[src/rtl/demux_destino_pkg.sv]
// Shared transmit-layer constants for the destination demux.
// Holds the default word width, per-destination FIFO depth, almost-full
// threshold and the index of the destination bit inside a word.
package demux_destino_pkg;

  localparam int DATA_W_DEF    = 6;
  localparam int DEPTH_DEF     = 4;
  localparam int AF_THRESH_DEF = 3;
  localparam int DEST_BIT      = 4;

endpackage

[src/rtl/demux_destino_fifo.sv]
// fifo_destino: single synchronous FIFO with registered read port,
// occupancy flags and sticky overflow/underflow errors.
// Ports:
//   clk, reset         - clock, synchronous active-high reset
//   push_i, data_i     - write request and word
//   pop_i              - read request
//   data_o, valid_o    - registered read word and its valid strobe
//   empty_o, full_o, almost_full_o - flags decoded from the registered count
//   overflow_o, underflow_o        - sticky error flags
module fifo_destino
  import demux_destino_pkg::*;
#(
  parameter int DATA_W    = DATA_W_DEF,
  parameter int DEPTH     = DEPTH_DEF,
  parameter int AF_THRESH = AF_THRESH_DEF
) (
  input  logic              clk,
  input  logic              reset,
  input  logic              push_i,
  input  logic              pop_i,
  input  logic [DATA_W-1:0] data_i,
  output logic [DATA_W-1:0] data_o,
  output logic              valid_o,
  output logic              empty_o,
  output logic              full_o,
  output logic              almost_full_o,
  output logic              overflow_o,
  output logic              underflow_o
);

  localparam int PTR_W = $clog2(DEPTH);
  localparam int CNT_W = PTR_W + 1;

  logic [DATA_W-1:0] mem_q [DEPTH];
  logic [PTR_W-1:0]  wr_ptr_q, wr_ptr_d;
  logic [PTR_W-1:0]  rd_ptr_q, rd_ptr_d;
  logic [CNT_W-1:0]  count_q, count_d;
  logic [DATA_W-1:0] out_q, out_d;
  logic              valid_q, valid_d;
  logic              ovf_q, ovf_d;
  logic              udf_q, udf_d;
  logic              pop_ok, push_ok;

  assign empty_o       = (count_q == '0);
  assign full_o        = (count_q == CNT_W'(DEPTH));
  assign almost_full_o = (count_q >= CNT_W'(AF_THRESH));

  // A pop only succeeds on stored data (no bypass of a same-cycle push);
  // a push into a full FIFO is accepted only when a pop frees a slot.
  assign pop_ok  = pop_i && !empty_o;
  assign push_ok = push_i && (!full_o || pop_ok);

  always_comb begin
    wr_ptr_d = wr_ptr_q;
    rd_ptr_d = rd_ptr_q;
    count_d  = count_q + CNT_W'(push_ok) - CNT_W'(pop_ok);
    out_d    = out_q;
    valid_d  = 1'b0;
    ovf_d    = ovf_q || (push_i && !push_ok);
    udf_d    = udf_q || (pop_i && !pop_ok);
    if (push_ok) begin
      wr_ptr_d = wr_ptr_q + PTR_W'(1);
    end
    if (pop_ok) begin
      rd_ptr_d = rd_ptr_q + PTR_W'(1);
      out_d    = mem_q[rd_ptr_q];
      valid_d  = 1'b1;
    end
  end

  always_ff @(posedge clk) begin
    if (reset) begin
      wr_ptr_q <= '0;
      rd_ptr_q <= '0;
      count_q  <= '0;
      out_q    <= '0;
      valid_q  <= 1'b0;
      ovf_q    <= 1'b0;
      udf_q    <= 1'b0;
    end else begin
      wr_ptr_q <= wr_ptr_d;
      rd_ptr_q <= rd_ptr_d;
      count_q  <= count_d;
      out_q    <= out_d;
      valid_q  <= valid_d;
      ovf_q    <= ovf_d;
      udf_q    <= udf_d;
    end
  end

  // Storage is left uninitialised; the reset pointers make old words unreachable.
  always_ff @(posedge clk) begin
    if (!reset && push_ok) begin
      mem_q[wr_ptr_q] <= data_i;
    end
  end

  assign data_o      = out_q;
  assign valid_o     = valid_q;
  assign overflow_o  = ovf_q;
  assign underflow_o = udf_q;

endmodule

[src/rtl/demux_destino.sv]
// demux_destino: routes each valid word to one of two destination FIFOs
// (D0 / D1) selected by destiny, and merges their sticky error flags.
// Ports:
//   clk, reset                 - clock, synchronous active-high reset
//   data_in, valid_in, destiny - incoming word, its valid, target select
//   pop_D0, pop_D1             - consumer read requests
//   Dx_out, Dx_valid           - registered read word and valid per FIFO
//   Dx_empty, Dx_full, Dx_almost_full - occupancy flags per FIFO
//   overflow_err, underflow_err       - sticky errors, OR of both FIFOs
module demux_destino
  import demux_destino_pkg::*;
#(
  parameter int DATA_W    = DATA_W_DEF,
  parameter int DEPTH     = DEPTH_DEF,
  parameter int AF_THRESH = AF_THRESH_DEF
) (
  input  logic              clk,
  input  logic              reset,
  input  logic [DATA_W-1:0] data_in,
  input  logic              valid_in,
  input  logic              destiny,
  input  logic              pop_D0,
  input  logic              pop_D1,
  output logic [DATA_W-1:0] D0_out,
  output logic [DATA_W-1:0] D1_out,
  output logic              D0_valid,
  output logic              D1_valid,
  output logic              D0_empty,
  output logic              D1_empty,
  output logic              D0_full,
  output logic              D1_full,
  output logic              D0_almost_full,
  output logic              D1_almost_full,
  output logic              overflow_err,
  output logic              underflow_err
);

  logic push_d0, push_d1;
  logic ovf_d0, ovf_d1, udf_d0, udf_d1;

  assign push_d0 = valid_in && !destiny;
  assign push_d1 = valid_in && destiny;

  fifo_destino #(
    .DATA_W   (DATA_W),
    .DEPTH    (DEPTH),
    .AF_THRESH(AF_THRESH)
  ) u_fifo_d0 (
    .clk          (clk),
    .reset        (reset),
    .push_i       (push_d0),
    .pop_i        (pop_D0),
    .data_i       (data_in),
    .data_o       (D0_out),
    .valid_o      (D0_valid),
    .empty_o      (D0_empty),
    .full_o       (D0_full),
    .almost_full_o(D0_almost_full),
    .overflow_o   (ovf_d0),
    .underflow_o  (udf_d0)
  );

  fifo_destino #(
    .DATA_W   (DATA_W),
    .DEPTH    (DEPTH),
    .AF_THRESH(AF_THRESH)
  ) u_fifo_d1 (
    .clk          (clk),
    .reset        (reset),
    .push_i       (push_d1),
    .pop_i        (pop_D1),
    .data_i       (data_in),
    .data_o       (D1_out),
    .valid_o      (D1_valid),
    .empty_o      (D1_empty),
    .full_o       (D1_full),
    .almost_full_o(D1_almost_full),
    .overflow_o   (ovf_d1),
    .underflow_o  (udf_d1)
  );

  assign overflow_err  = ovf_d0 || ovf_d1;
  assign underflow_err = udf_d0 || udf_d1;

endmodule

[config.mk]
export PLATFORM = ihp-sg13g2
export DESIGN_NAME = demux_destino
export DESIGN_NICKNAME = d
export VERILOG_FILES = /design/src/rtl/demux_destino_pkg.sv /design/src/rtl/demux_destino_fifo.sv /design/src/rtl/demux_destino.sv
export SDC_FILE = /design/constraint.sdc
export NUM_CORES = 1
export LEC_CHECK = 0
export BUFFER_PORTS_ARGS = -buffer_cell sg13g2_buf_2
export CORE_ASPECT_RATIO = 0.75
export CORE_MARGIN = 20
export CORE_UTILIZATION = 60
export CTS_BUF_LIST = sg13g2_buf_4 sg13g2_buf_8 sg13g2_buf_16
export DETAILED_ROUTE_END_ITERATION = 6
export HOLD_SLACK_MARGIN = 0.05
export PLACE_DENSITY_LB_ADDON = 0.25
export SLEW_MARGIN = 20
export SYNTH_ARGS = -nofsm -noshare
export SYNTH_HDL_FRONTEND = slang
export SYNTH_SLANG_ARGS = --single-unit
export TNS_END_PERCENT = 5
[constraint.sdc]
create_clock -name clk -period 3.05 [get_ports clk]
set_input_delay 0.305 -clock clk [delete_from_list [all_inputs] [get_ports clk]]
set_output_delay 0.305 -clock clk [all_outputs]
set_load 0.01 [all_outputs]
; Word-level counts from Yosys, hierarchy flattened
; Memories as Yosys holds them, arrays and structs flattened. A register that Yosys moved wholly into a read port is not among the register bits.
; Index checks and enable logic that the tools add are counted.
[word_totals]
n_memories = 2
word_cells = 64
regBits = 20
in_bits = 12
ramBits = 48
output_inout_bits = 22
[mem_list]
columns = memory, words, word_bits, read_ports, rd_clocked_by_memory_dff, write_ports, line_no
row1 = u_fifo_d0.mem_q, 4, 6, 1, 1, 1, demux_destino_fifo.sv:34  ; logic [DATA_W-1:0] mem_q [DEPTH];
row2 = u_fifo_d1.mem_q, 4, 6, 1, 1, 1, demux_destino_fifo.sv:34
[op_classes]
eq_ne = 2
order_cmp = 2
n_mux = 6
reduce_logical = 32
addsub = 8
[op_table]
columns = operator, n
row1 = $logic_and A1 B1 Y1, 12
row2 = $logic_not A1 Y1, 10
row3 = $add A2 B1 Y2 const B, 4
row4 = $logic_or A1 B1 Y1, 8
row5 = $add A3 B1 Y3, 2
row6 = $eq A3 B3 Y1 const B, 2
row7 = $ge A3 B2 Y1 const B, 2
row8 = $logic_not A3 Y1, 2
row9 = $mux W1, 6
row10 = $sub A3 B1 Y3, 2

; Logic depth before layout (Yosys ltp)
; Gate-level depths: netlist of the first run.
[depth]
depth_word = 8
depth_mapped = 6
mapped_depth_nobuf = 4

; Modules after synthesis
; A second synthesis of the first run with hierarchy kept.
[unflattened]
cells_unflattened = 306
area_unflattened_um2 = 7007.2
[by_module_without_submodules]
columns = module, cells_each, instances, seq_area_each_um2, area_per_inst_um2
row1 = fifo_destino at u_fifo_d1, 150, 1, 1959.6, 3490.9
row2 = fifo_destino at u_fifo_d0, 152, 1, 1959.6, 3476.4
row3 = demux_destino, 4, 1, 0.0, 39.9

; Worst setup path before layout of the first run
; No wires, ideal clock.
[synth_path]
path_type = input-to-reg
start = input pop_D1
end = memory u_fifo_d1.mem_q[3][0] in the netlist's numbering
path_buffers = 2
required_time_ps = 2928
slack_ps = 1958
setup_time_ps = 122
path_stages = 6
t_arrival_ps = 970
path_cell_list = buf_8 > nor2b_2 > a21oi_2 > and4_1 > buf_8 > mux2_1
[synth_between]
elab_chain_len = 6
[synth_rtl]
columns = item, line_no
row1 = "start, declared", demux_destino.sv:23  ; input logic pop_D1,
row2 = $logic_and A1 B1 Y1, demux_destino_fifo.sv:50  ; assign pop_ok = pop_i && !empty_o;
row3 = $logic_or A1 B1 Y1, demux_destino_fifo.sv:51  ; assign push_ok = push_i && (!full_o || pop_ok);
row4 = $logic_and A1 B1 Y1, demux_destino_fifo.sv:51
row5 = $logic_and A1 B1 Y1, demux_destino_fifo.sv:93  ; if (!reset && push_ok) begin
row6 = $mux W1, demux_destino_fifo.sv:93
row7 = $mux W1 (implied by the code), demux_destino_fifo.sv:94  ; mem_q[wr_ptr_q] <= data_i;
row8 = "end, declared", demux_destino_fifo.sv:34
; Every way passes these cells.

; Final worst setup path of the first run
[layout_path]
start = register u_fifo_d0.count_q[1]
end = output D0_full
[layout_between]
elab_chain_len = 1
[layout_rtl]
columns = item, line_no
row1 = "start, declared", demux_destino_fifo.sv:37  ; logic [CNT_W-1:0] count_q, count_d;
row2 = "start signal, assigned", demux_destino_fifo.sv:83  ; count_q <= count_d;
row3 = $eq A3 B3 Y1, demux_destino_fifo.sv:45  ; assign full_o = (count_q == CNT_W'(DEPTH));
row4 = "end, declared", demux_destino.sv:30  ; output logic D0_full,
; Every way passes these cells.

==> results of run 1 <==
[sequential cells by signal (all words and copies together) (netlist names), 2 cells and up]
register            count
u_fifo_d0.wr_ptr_q      2
u_fifo_d1.count_q       3
u_fifo_d0.data_o        6
u_fifo_d1.wr_ptr_q      2
u_fifo_d0.count_q       3
u_fifo_d1.mem_q        24
u_fifo_d1.data_o        6
u_fifo_d0.rd_ptr_q      2
u_fifo_d1.rd_ptr_q      2
u_fifo_d0.mem_q        24
[report_power, final]
group          switching (mW)  internal, mW  total [mW]
Combinational          0.0797         0.117       0.196
Sequential             0.0516          1.58        1.63
Clock                   0.328         0.801        1.13
[critical path: cells and delay by family, from the launching register on]
kind / cells / cell delay [ns]
flops: 1 / 0.24
buf+inv: 1 / 0.10
simple gates: 2 / 0.29
[metal layers]
| layer | share of wire | vias up |
|---|---|---|
| Metal5 | 0 | - |
| Metal4 | 0.014 | 0 |
| Metal3 | 0.46 | 32 |
| Metal2 | 0.53 | 1042 |
| Metal1 | - | 1276 |
[layout make-up]
cell class / instances / share of cell area
inverters: 9 / 0.00596
tie cells: 80 / 0.0706
multi-input cells: 189 / 0.312
clock buffers: 17 / 0.0901
repair buffers: 41 / 0.0446
flip-flops and latches: 80 / 0.477
[cell usage in the layout, fill, tap and decap left out, drive strengths merged, types with 4 or more instances in the layout]
master	count
nand2	27
nor3	6
mux4	12
a21oi	25
xnor2	10
nand3	4
dfrbpq	80
tiehi	80
buf	57
nand2b	4
nand3b	5
nor2	25
inv	9
and2	4
mux2	48
[synthesized netlist by cell type, types with 4 or more instances]
cell / instances / share of area
and2_1: 4 / 0.0054
mux2_1: 48 / 0.13
buf_8: 4 / 0.014
a21oi_1: 23 / 0.031
nand3_1: 4 / 0.0054
nor2_1: 25 / 0.027
buf_4: 4 / 0.0086
nor3_1: 4 / 0.0054
xnor2_1: 10 / 0.021
mux4_1: 12 / 0.068
nand2_1: 25 / 0.027
nand3b_1: 5 / 0.0094
inv_1: 9 / 0.0072
buf_1: 6 / 0.0064
dfrbpq_1: 80 / 0.58
[stage by stage]
step                setup slack, ns  area, um2   util
finish                         1.66       8220  0.772
global route                   1.58       8220  0.772
CTS                            1.63       8220  0.772
detailed placement             1.59       7460  0.701
global placement               1.68       7460  0.701
floorplan                      1.96       7340      -
[worst min path at each step]
stage | slack, ns | cells past startpoint | end
6_report | 0.1 | 2 | u_fifo_d0.mem_q[1][2]
3_5_place_dp | 0.27 | 2 | u_fifo_d0.underflow_o
5_1_grt | 0.07 | 2 | u_fifo_d0.mem_q[1][2]
2_1_floorplan | 0.26 | 2 | u_fifo_d1.overflow_o
4_1_cts | 0.08 | 2 | u_fifo_d0.mem_q[1][2]
3_3_place_gp | 0.27 | 2 | u_fifo_d0.underflow_o
[cell families (layout without fill, tap and decap cells)]
family | count (synthesis) | in the layout | synth area share
other cells | 1 | 80 | 0.00107
compound gates | 30 | 30 | 0.0440
xor+xnor | 10 | 10 | 0.0215
mux | 60 | 60 | 0.196
flops | 80 | 80 | 0.580
buf+inv | 26 | 67 | 0.0402
simple gates | 89 | 89 | 0.117
[what timing repair did]
action	4_1_cts	5_1_grt
hold endpoints to repair	2	0
gates resized for setup	0	0
hold buffers	1	0
==> results.yml, run 1 <==
global_routing:
  grt_max_degree: 17
  track_usage: 0.0717
  use_metal2: 0.175
  antenna_found_initial: 0
  grt_use_metal3: 0.118
  grt_pass1_vias: 2587
  grt-busiest-layer: "Metal2"
  grt.overflow.total: 0
  use_metal4: 0
  grt_pass1_wl_um: 17200
place:
  dp_cells: 398
  numPortBuffers: 33
  gp_congestion: 0.469
  place_hpwl_um: 7620
setup_path:
  critPathRequiredTime_ns: 2.74
  regToRegStartpoint: "u_fifo_d1.count_q[0]"
  worstSetupEndpointType: "output pin"
  slowest_delay_ns: 0.24
  crit_start: "u_fifo_d0.count_q[1]"
  crit_arrival_ns: 1.09
  worstPathCellList: "nor2_1, and2_1, buf_2"
  r2r_cells: 4
  startpoint_type: "flop"
  r2r_slack_ns: 1.75
  worstReg2RegEnd: "u_fifo_d1.mem_q[0][3]"
  slowest_stage: "dfrbpq_1"
  crit_end: "D0_full"
  worst-path-max-fanout: 7
  worstSetupPathType: "reg2out"
final_layout:
  area_growth_pct: 21.5
  seq_area_um2: 3920
  antenna_cells: 0
  multi_input_area_um2: 2560
  fillCellCount: 403
  instances_no_fill: 416
  fin_nets: 430
  drive_gt1_frac: 0.139
yosys:
  syn_area_per_cell_um2: 22.8
  syn_inst: 296
  ys_types: 30
  ys_ff_latch: 80
  synth-seq-area-share: 0.580
  syn_area_um2: 6760
  synth_warnings: 1
  synthFlopType: "dfrbpq_1"
clock_tree:
  cts.clk_slew.worst_paths_ns: 0.03
  post-cts-setup-buffers: 0
  cts_tree: "done"
  cts_buffers: 17
  cts.sinks: 80
  cts_root_buffer: "buf_4"
  insertion_delay_ns: 0.46
  h-tree-depth: 4
  cts_max_path_buffers: 2
route:
  vias_per_cell: 5.65
  vias: 2350
  firstDrtPassIters: 4
  postRouteAntennaNets: 0
  drc: 0
  drtIter0Drc: 75
  wirelength_um: 10600
  metal3WireLength_um: 4810
  wl_metal4_um: 151
  wl_per_cell_um: 25.4
  metal2Wirelength_um: 5600
timing:
  hold_viol_final: 0
  worst_pin_slew_ns: 0.430
  max_freq_mhz: 718
  rsz0062_at_grt: "false"
  drv_slew: 0
  setup_viol: 0
  finalCritPeriodShare: 0.457
  fin_skew_ns: 0.00645
  maxSlewHeadroom: 0.829
  drv_fanout: 1
  period_needed_ns: 1.39
  finalSetupTns_ns: 0
  hold_slack_ns: 0.0983
min_path:
  min_from: "data_in[2]"
  hp-class: "in2reg"
die:
  ioPinCount: 34
  die_w_um: 163
  die_h_um: 132
  dieArea_um2: 21500
  initial_utilization: 0.635
  design.core.area_um2: 10600
  taps: 0
  rows: 23
power_and_ir_drop:
  p_per_area_nw_per_um2: 360
  p_leak_nw: 214
  total_power_mw: 2.96
  irDropWorstVdd_mv: 3.32
run_status:
  failed_checks: "max-fanout violations"
  status: "finished, violations left"
job:
  maxCapViolCount: 0
Power figures use the tool's default switching activity.
==> run 2, diff against run 1 <==
--- a/config.mk
+++ b/config.mk
@@ -5,10 +5,11 @@
 export SDC_FILE = /design/constraint.sdc
 export NUM_CORES = 1
 export LEC_CHECK = 0
+export ABC_AREA = 1
 export BUFFER_PORTS_ARGS = -buffer_cell sg13g2_buf_2
 export CORE_ASPECT_RATIO = 0.75
 export CORE_MARGIN = 20
-export CORE_UTILIZATION = 60
+export CORE_UTILIZATION = 59
 export CTS_BUF_LIST = sg13g2_buf_4 sg13g2_buf_8 sg13g2_buf_16
 export DETAILED_ROUTE_END_ITERATION = 6
 export HOLD_SLACK_MARGIN = 0.05
==> constraint.sdc (replaced) <==
create_clock -name clk -period 1.3 [get_ports clk]
set_input_delay 0.13 -clock clk [delete_from_list [all_inputs] [get_ports clk]]
set_output_delay 0.13 -clock clk [all_outputs]
set_load 0.01 [all_outputs]
==> run 2 against run 1 <==
  * The flow still finishes with violations (max-fanout violations)
  * Worst hold slack better by 0.14 ns
  * Sequential share of layout area down 2.9 points
  * Utilization up 0.054 points
  * Largest power group unchanged
  * Synthesized cell count up 46%
  * Highest routed layer unchanged
==> results.yml, run 2 <==
clock_tree:
  ctsResizeCount: 0
  cts.sinks: 80
  cts_root_buffer: "buf_4"
  cts_max_path_buffers: 2
  cts_tree: "done"
  cts.clk_slew.worst_paths_ns: 0.03
  h-tree-depth: 4
  cts_buffers: 17
  insertion_delay_ns: 0.46
setup_path:
  worstPathCellList: "dlygate4sd3_1, buf_2, nor2b_2, dlygate4sd3_1, a21oi_1, dlygate4sd3_1, nor2_1"
  path_buf_inv: 4
  crit_top_cell: "dlygate4sd3_1"
  crit_family: "buffers and inverters"
  r2r_slack_ns: 0.11
  slowest_stage: "dlygate4sd3_1"
  worst-path-max-fanout: 2
  slowest_delay_ns: 0.39
  worstSetupEndpointType: "flop"
  crit_arrival_ns: 1.53
  worstSetupPathType: "in2reg"
  critPathRequiredTime_ns: 1.63
  startpoint_type: "primary input"
place:
  place_hpwl_um: 8800
  placed_cell_area_um2: 7770
  numPortBuffers: 33
  place_ws_ns: 0.104
  gp_congestion: 0.485
yosys:
  synth_compound_area_frac: 0.159
  synthFlopType: "dfrbpq_1"
  yosys.area.top_type: "dfrbpq_1"
  syn_area_um2: 6950
  synth_top_area_frac: 0.564
  synth-seq-area-share: 0.564
  synth_mux_area_frac: 0.0157
  synth-simple-area-share: 0.175
  ys_ff_latch: 80
  ys_types: 27
  yosys-top-cells-area: "dfrbpq_1, o21ai_1, nand2_1"
  synth.most_common_cell: "nand2_1"
  netlist_top_cells_count: "nand2_1, dfrbpq_1, o21ai_1, inv_1, a21oi_1"
  synthXorXnorAreaFrac: 0
  synth_warnings: 1
  syn_inst: 433
  synth_comb_area_leader: "simple AND/OR/NAND/NOR gates"
  syn_area_per_cell_um2: 16.0
global_routing:
  grt_max_degree: 17
  grt.overflow.total: 0
  grt_pass1_vias: 3148
  track_usage: 0.0772
  antenna_found_initial: 0
  grt_pass1_wl_um: 19300
min_path:
  hp-class: "in2reg"
run_status:
  failed_checks: "max-fanout violations"
  status: "finished, violations left"
die:
  rows: 24
  initial_utilization: 0.613
  die_w_um: 165
  design.core.area_um2: 11300
  die_h_um: 134
  ioPinCount: 34
  taps: 0
  dieArea_um2: 22100
route:
  wl_per_cell_um: 20.7
  vias_per_cell: 5.33
  firstDrtPassIters: 4
  drtIter0Drc: 197
  drc: 0
  postRouteAntennaNets: 0
  wirelength_um: 12000
  vias: 3090
job:
  maxCapViolCount: 0
final_layout:
  layout_commonest_cell: "nand2_1"
  final_area_um2: 8750
  fin_nets: 594
  fillCellCount: 455
  antenna_cells: 0
  biggestRegsByFlops: "u_fifo_d0.mem_q x24, u_fifo_d1.mem_q x24"
  area_growth_pct: 26.0
  drive_gt1_frac: 0.136
  most-common-layout-cells: "nand2_1, dfrbpq_1, tiehi"
timing:
  worst_pin_slew_ns: 0.330
  setup_slack_ns: 0.101
  max_freq_mhz: 834
  setup_viol: 0
  maxSlewHeadroom: 0.868
  period_needed_ns: 1.20
  finalSetupTns_ns: 0
  drv_fanout: 1
  finalCritPeriodShare: 0.922
  fin_skew_ns: 0.00232
  hold_slack_ns: 0.237
  hold_viol_final: 0
  drv_slew: 0
  rsz0062_at_grt: "false"
power_and_ir_drop:
  total_power_mw: 7.38
  p_per_area_nw_per_um2: 843
  p_leak_nw: 224
  irDropWorstVdd_mv: 11.5
run 2: cell types whose count changed in the layout (fill, tap and decap cells not counted), moves of 6 or more:
cell	delta
a22oi_1	+10
buf_1	+9
dlygate4sd3_1	+13
mux4_1	-12
nand2_1	+59
nand2_2	+6
o21ai_1	+73
mux2_1	-42
nor2_1	-7
xnor2_1	-10
a21oi_1	+10
inv_1	+53
run 2: layout make-up:
class / count / area (um2) / share of cell area
Clock buffer: 17 / 740 / 0.0846
Inverter: 63 / 348 / 0.0398
Multi-Input combinational cell: 270 / 2430 / 0.278
Sequential cell: 80 / 3920 / 0.448
Timing Repair Buffer: 70 / 733 / 0.0838
Tie cell: 80 / 581 / 0.0663
run 2: layer usage:
metal | vias up | GRT usage | wire, um
Metal1 | 1683 | - | -
Metal2 | 1318 | 0.199 | 6440
Metal3 | 89 | 0.118 | 4930
Metal4 | 0 | 0.000825 | 613
Metal5 | - | 0 | 0
run 2: worst reg2reg max path: cells and delay by family, from the launching register on:
kind	cells	stage delay, ns
and+or+nand+nor	5	0.58
DFF	1	0.24
buffers and inverters	1	0.17
AOI/OAI and AO/OA	1	0.05
run 2: final timing paths:
| kind | start | to | cells after the start |
|---|---|---|---|
| setup / recovery | valid_in | u_fifo_d0.overflow_o | 7 |
| hold / removal | reset | u_fifo_d0.overflow_o | 3 |
| setup reg to reg | u_fifo_d1.count_q[1] | u_fifo_d1.mem_q[2][1] | 7 |
| hold reg to reg | u_fifo_d1.mem_q[3][0] | u_fifo_d1.mem_q[3][0] | 2 |
run 2: repair_timing:
item                                    in CTS  in global routing
hold buffers                                14                  0
hold endpoints to repair                    62                  0
endpoints found under the setup margin       0                  1
setup buffers                                0                  2
run 2: logic make-up after synthesis:
family,after synthesis
and+or+nand+nor,145
muxes,6
DFF,80
AOI/OAI and AO/OA,119
other,1
buffers and inverters,82
run 2: where the power goes:
part	internal [mW]	switching (mW)
Combinational	0.325	0.484
Sequential	3.83	0.101
Clock	1.88	0.761
Total	6.03	1.35
run 2: per-stage QoR:
| step | util | std cells |
|---|---|---|
| finish | 0.773 | 580 |
| global route | 0.773 | 580 |
| CTS | 0.772 | 578 |
| detailed placement | 0.686 | 547 |
| global placement | 0.686 | 547 |
| floorplan | - | 512 |
==> run 3, diff against run 2 <==
--- a/config.mk
+++ b/config.mk
@@ -14,6 +14,8 @@
 export DETAILED_ROUTE_END_ITERATION = 6
 export HOLD_SLACK_MARGIN = 0.05
 export PLACE_DENSITY_LB_ADDON = 0.25
+export SETUP_SLACK_MARGIN = 0.2
+export SKIP_CTS_REPAIR_TIMING = 1
 export SLEW_MARGIN = 20
 export SYNTH_ARGS = -nofsm -noshare
 export SYNTH_HDL_FRONTEND = slang
==> run 3 against run 2 <==
  * The flow still finishes with violations (max-fanout violations)
  * Flip-flop and latch count unchanged
  * Non-clock buffer count grew 10
  * Combinational power rose by 3.6%
  * Via count grew 3.0%
  * Wire length grew 4.9%
  * Count of clock-buffer cells in the layout did not move
  * Power rose by 0.49%
  * Sequential power hardly changed
  * Utilization grew 1.2 points
  * Die area stayed put
  * Sequential share of layout area fell by 0.62 points
  * Largest cell class unchanged
  * Highest routed layer is now Metal5
==> results.yml, run 3 (synthesis results as in run 2) <==
final_layout:
  layout_commonest_cell: "nand2_1"
  antenna_cells: 0
  area_growth_pct: 27.9
  most-common-layout-cells: "nand2_1, tiehi, dfrbpq_1"
  fin_nets: 604
  final_area_um2: 8890
  biggestRegsByFlops: "u_fifo_d0.mem_q x24, u_fifo_d1.mem_q x24"
  drive_gt1_frac: 0.159
  finish.utilization: 0.785
route:
  metal3WireLength_um: 4980
  drc: 0
  postRouteAntennaNets: 0
  metal2Wirelength_um: 6920
  wl_metal4_um: 653
  wl_per_cell_um: 21.3
  firstDrtPassIters: 4
  drtIter0Drc: 159
  vias_per_cell: 5.40
  routed.top_layer: "Metal5"
  vias: 3184
  wirelength_um: 12600
timing:
  setup_viol: 0
  worst_pin_slew_ns: 0.328
  drv_fanout: 1
  rsz0062_at_grt: "true"
  fin_skew_ns: 0.0129
  hold_viol_final: 0
  max_freq_mhz: 895
  maxSlewHeadroom: 0.869
  finalSetupTns_ns: 0
  period_needed_ns: 1.12
  hold_slack_ns: 0.235
  drv_slew: 0
  finalCritPeriodShare: 0.859
setup_path:
  path_buf_inv: 2
  crit_family: "flip-flops"
  slowest_delay_ns: 0.19
  worst-path-max-fanout: 3
  critPathRequiredTime_ns: 1.17
  crit_arrival_ns: 0.99
  startpoint_type: "flop"
  worstSetupEndpointType: "output pin"
  worstPathCellList: "nor2_2, nand2_2, inv_1, buf_2"
  slowest_stage: "dfrbpq_1"
  worstSetupPathType: "reg2out"
clock_tree:
  cts_buffers: 17
  h-tree-depth: 4
  cts_max_path_buffers: 2
  cts_tree: "done"
  cts.sinks: 80
  insertion_delay_ns: 0.46
  cts_root_buffer: "buf_4"
  cts.clk_slew.worst_paths_ns: 0.03
global_routing:
  antenna_found_initial: 0
  grt_pass1_vias: 3062
  grt_max_degree: 17
  grt_pass1_wl_um: 18800
  grt.overflow.total: 0
  track_usage: 0.0758
die:
  rows: 24
  die_w_um: 165
  ioPinCount: 34
  design.core.area_um2: 11300
  taps: 0
  initial_utilization: 0.613
  dieArea_um2: 22100
  die_h_um: 134
power_and_ir_drop:
  seq_power_share: 0.531
  clkPwrFrac: 0.356
  power_switching_mw: 1.37
  p_int_mw: 6.04
  p_per_area_nw_per_um2: 834
  p_leak_nw: 219
  p_comb_frac: 0.113
  irDropWorstVdd_mv: 9.67
  total_power_mw: 7.41
  swShare: 0.185
run_status:
  status: "finished, violations left"
  failed_checks: "max-fanout violations"
job:
  maxCapViolCount: 0
min_path:
  hp-class: "in2reg"
place:
  place_hpwl_um: 8800
  gp_congestion: 0.485
  numPortBuffers: 33
  placed_cell_area_um2: 7770
run 3: layout make-up:
cell class,instances,area (um2)
Sequential cell,80,3920
Multi-Input combinational cell,270,2450
Fill cell,450,2440
Timing Repair Buffer,80,844
Clock buffer,17,740
Tie cell,80,581
Inverter,63,348
run 3: per-stage QoR:
step,setup WS (ns),instances
2_1_floorplan,0.350,512
3_3_place_gp,0.147,547
3_5_place_dp,0.104,547
4_1_cts,0.0953,564
5_1_grt,0.105,590
6_report,0.183,590
run 3: final timing paths:
kind / from / endpoint / slack (ns) / depth (start not counted)
setup reg to reg: u_fifo_d0.count_q[2] / u_fifo_d0.data_o[1] / 0.23 / 7
hold / removal: reset / u_fifo_d0.overflow_o / 0.24 / 3
setup / recovery: u_fifo_d0.count_q[0] / D0_empty / 0.18 / 4
hold reg to reg: u_fifo_d0.overflow_o / u_fifo_d0.overflow_o / 0.29 / 2
run 3: per-layer routing:
layer   GRT usage  vias up
Metal3      0.113      101
Metal2      0.199     1382
Metal5          0        -
Metal4   0.000825        2
Metal1          -     1699
run 3: worst reg2reg max path: stages (launching register included):
cell and delay (ns):
dfrbpq_1 0.21, inv_1 0.09, nand2_2 0.07, nand2_1 0.11
inv_1 0.15, buf_2 0.16, o21ai_1 0.07, a21oi_1 0.08
run 3: power by group through the flow:
stage / registers [mW] / clock network [mW] / logic [mW]
floorplan: 3.94 / 0 / 0.528
detailed placement: 3.96 / 0 / 0.766
finish: 3.93 / 2.64 / 0.838
global placement: 3.95 / 0 / 0.742
global route: 3.96 / 2.77 / 0.939
CTS: 3.93 / 2.68 / 0.780
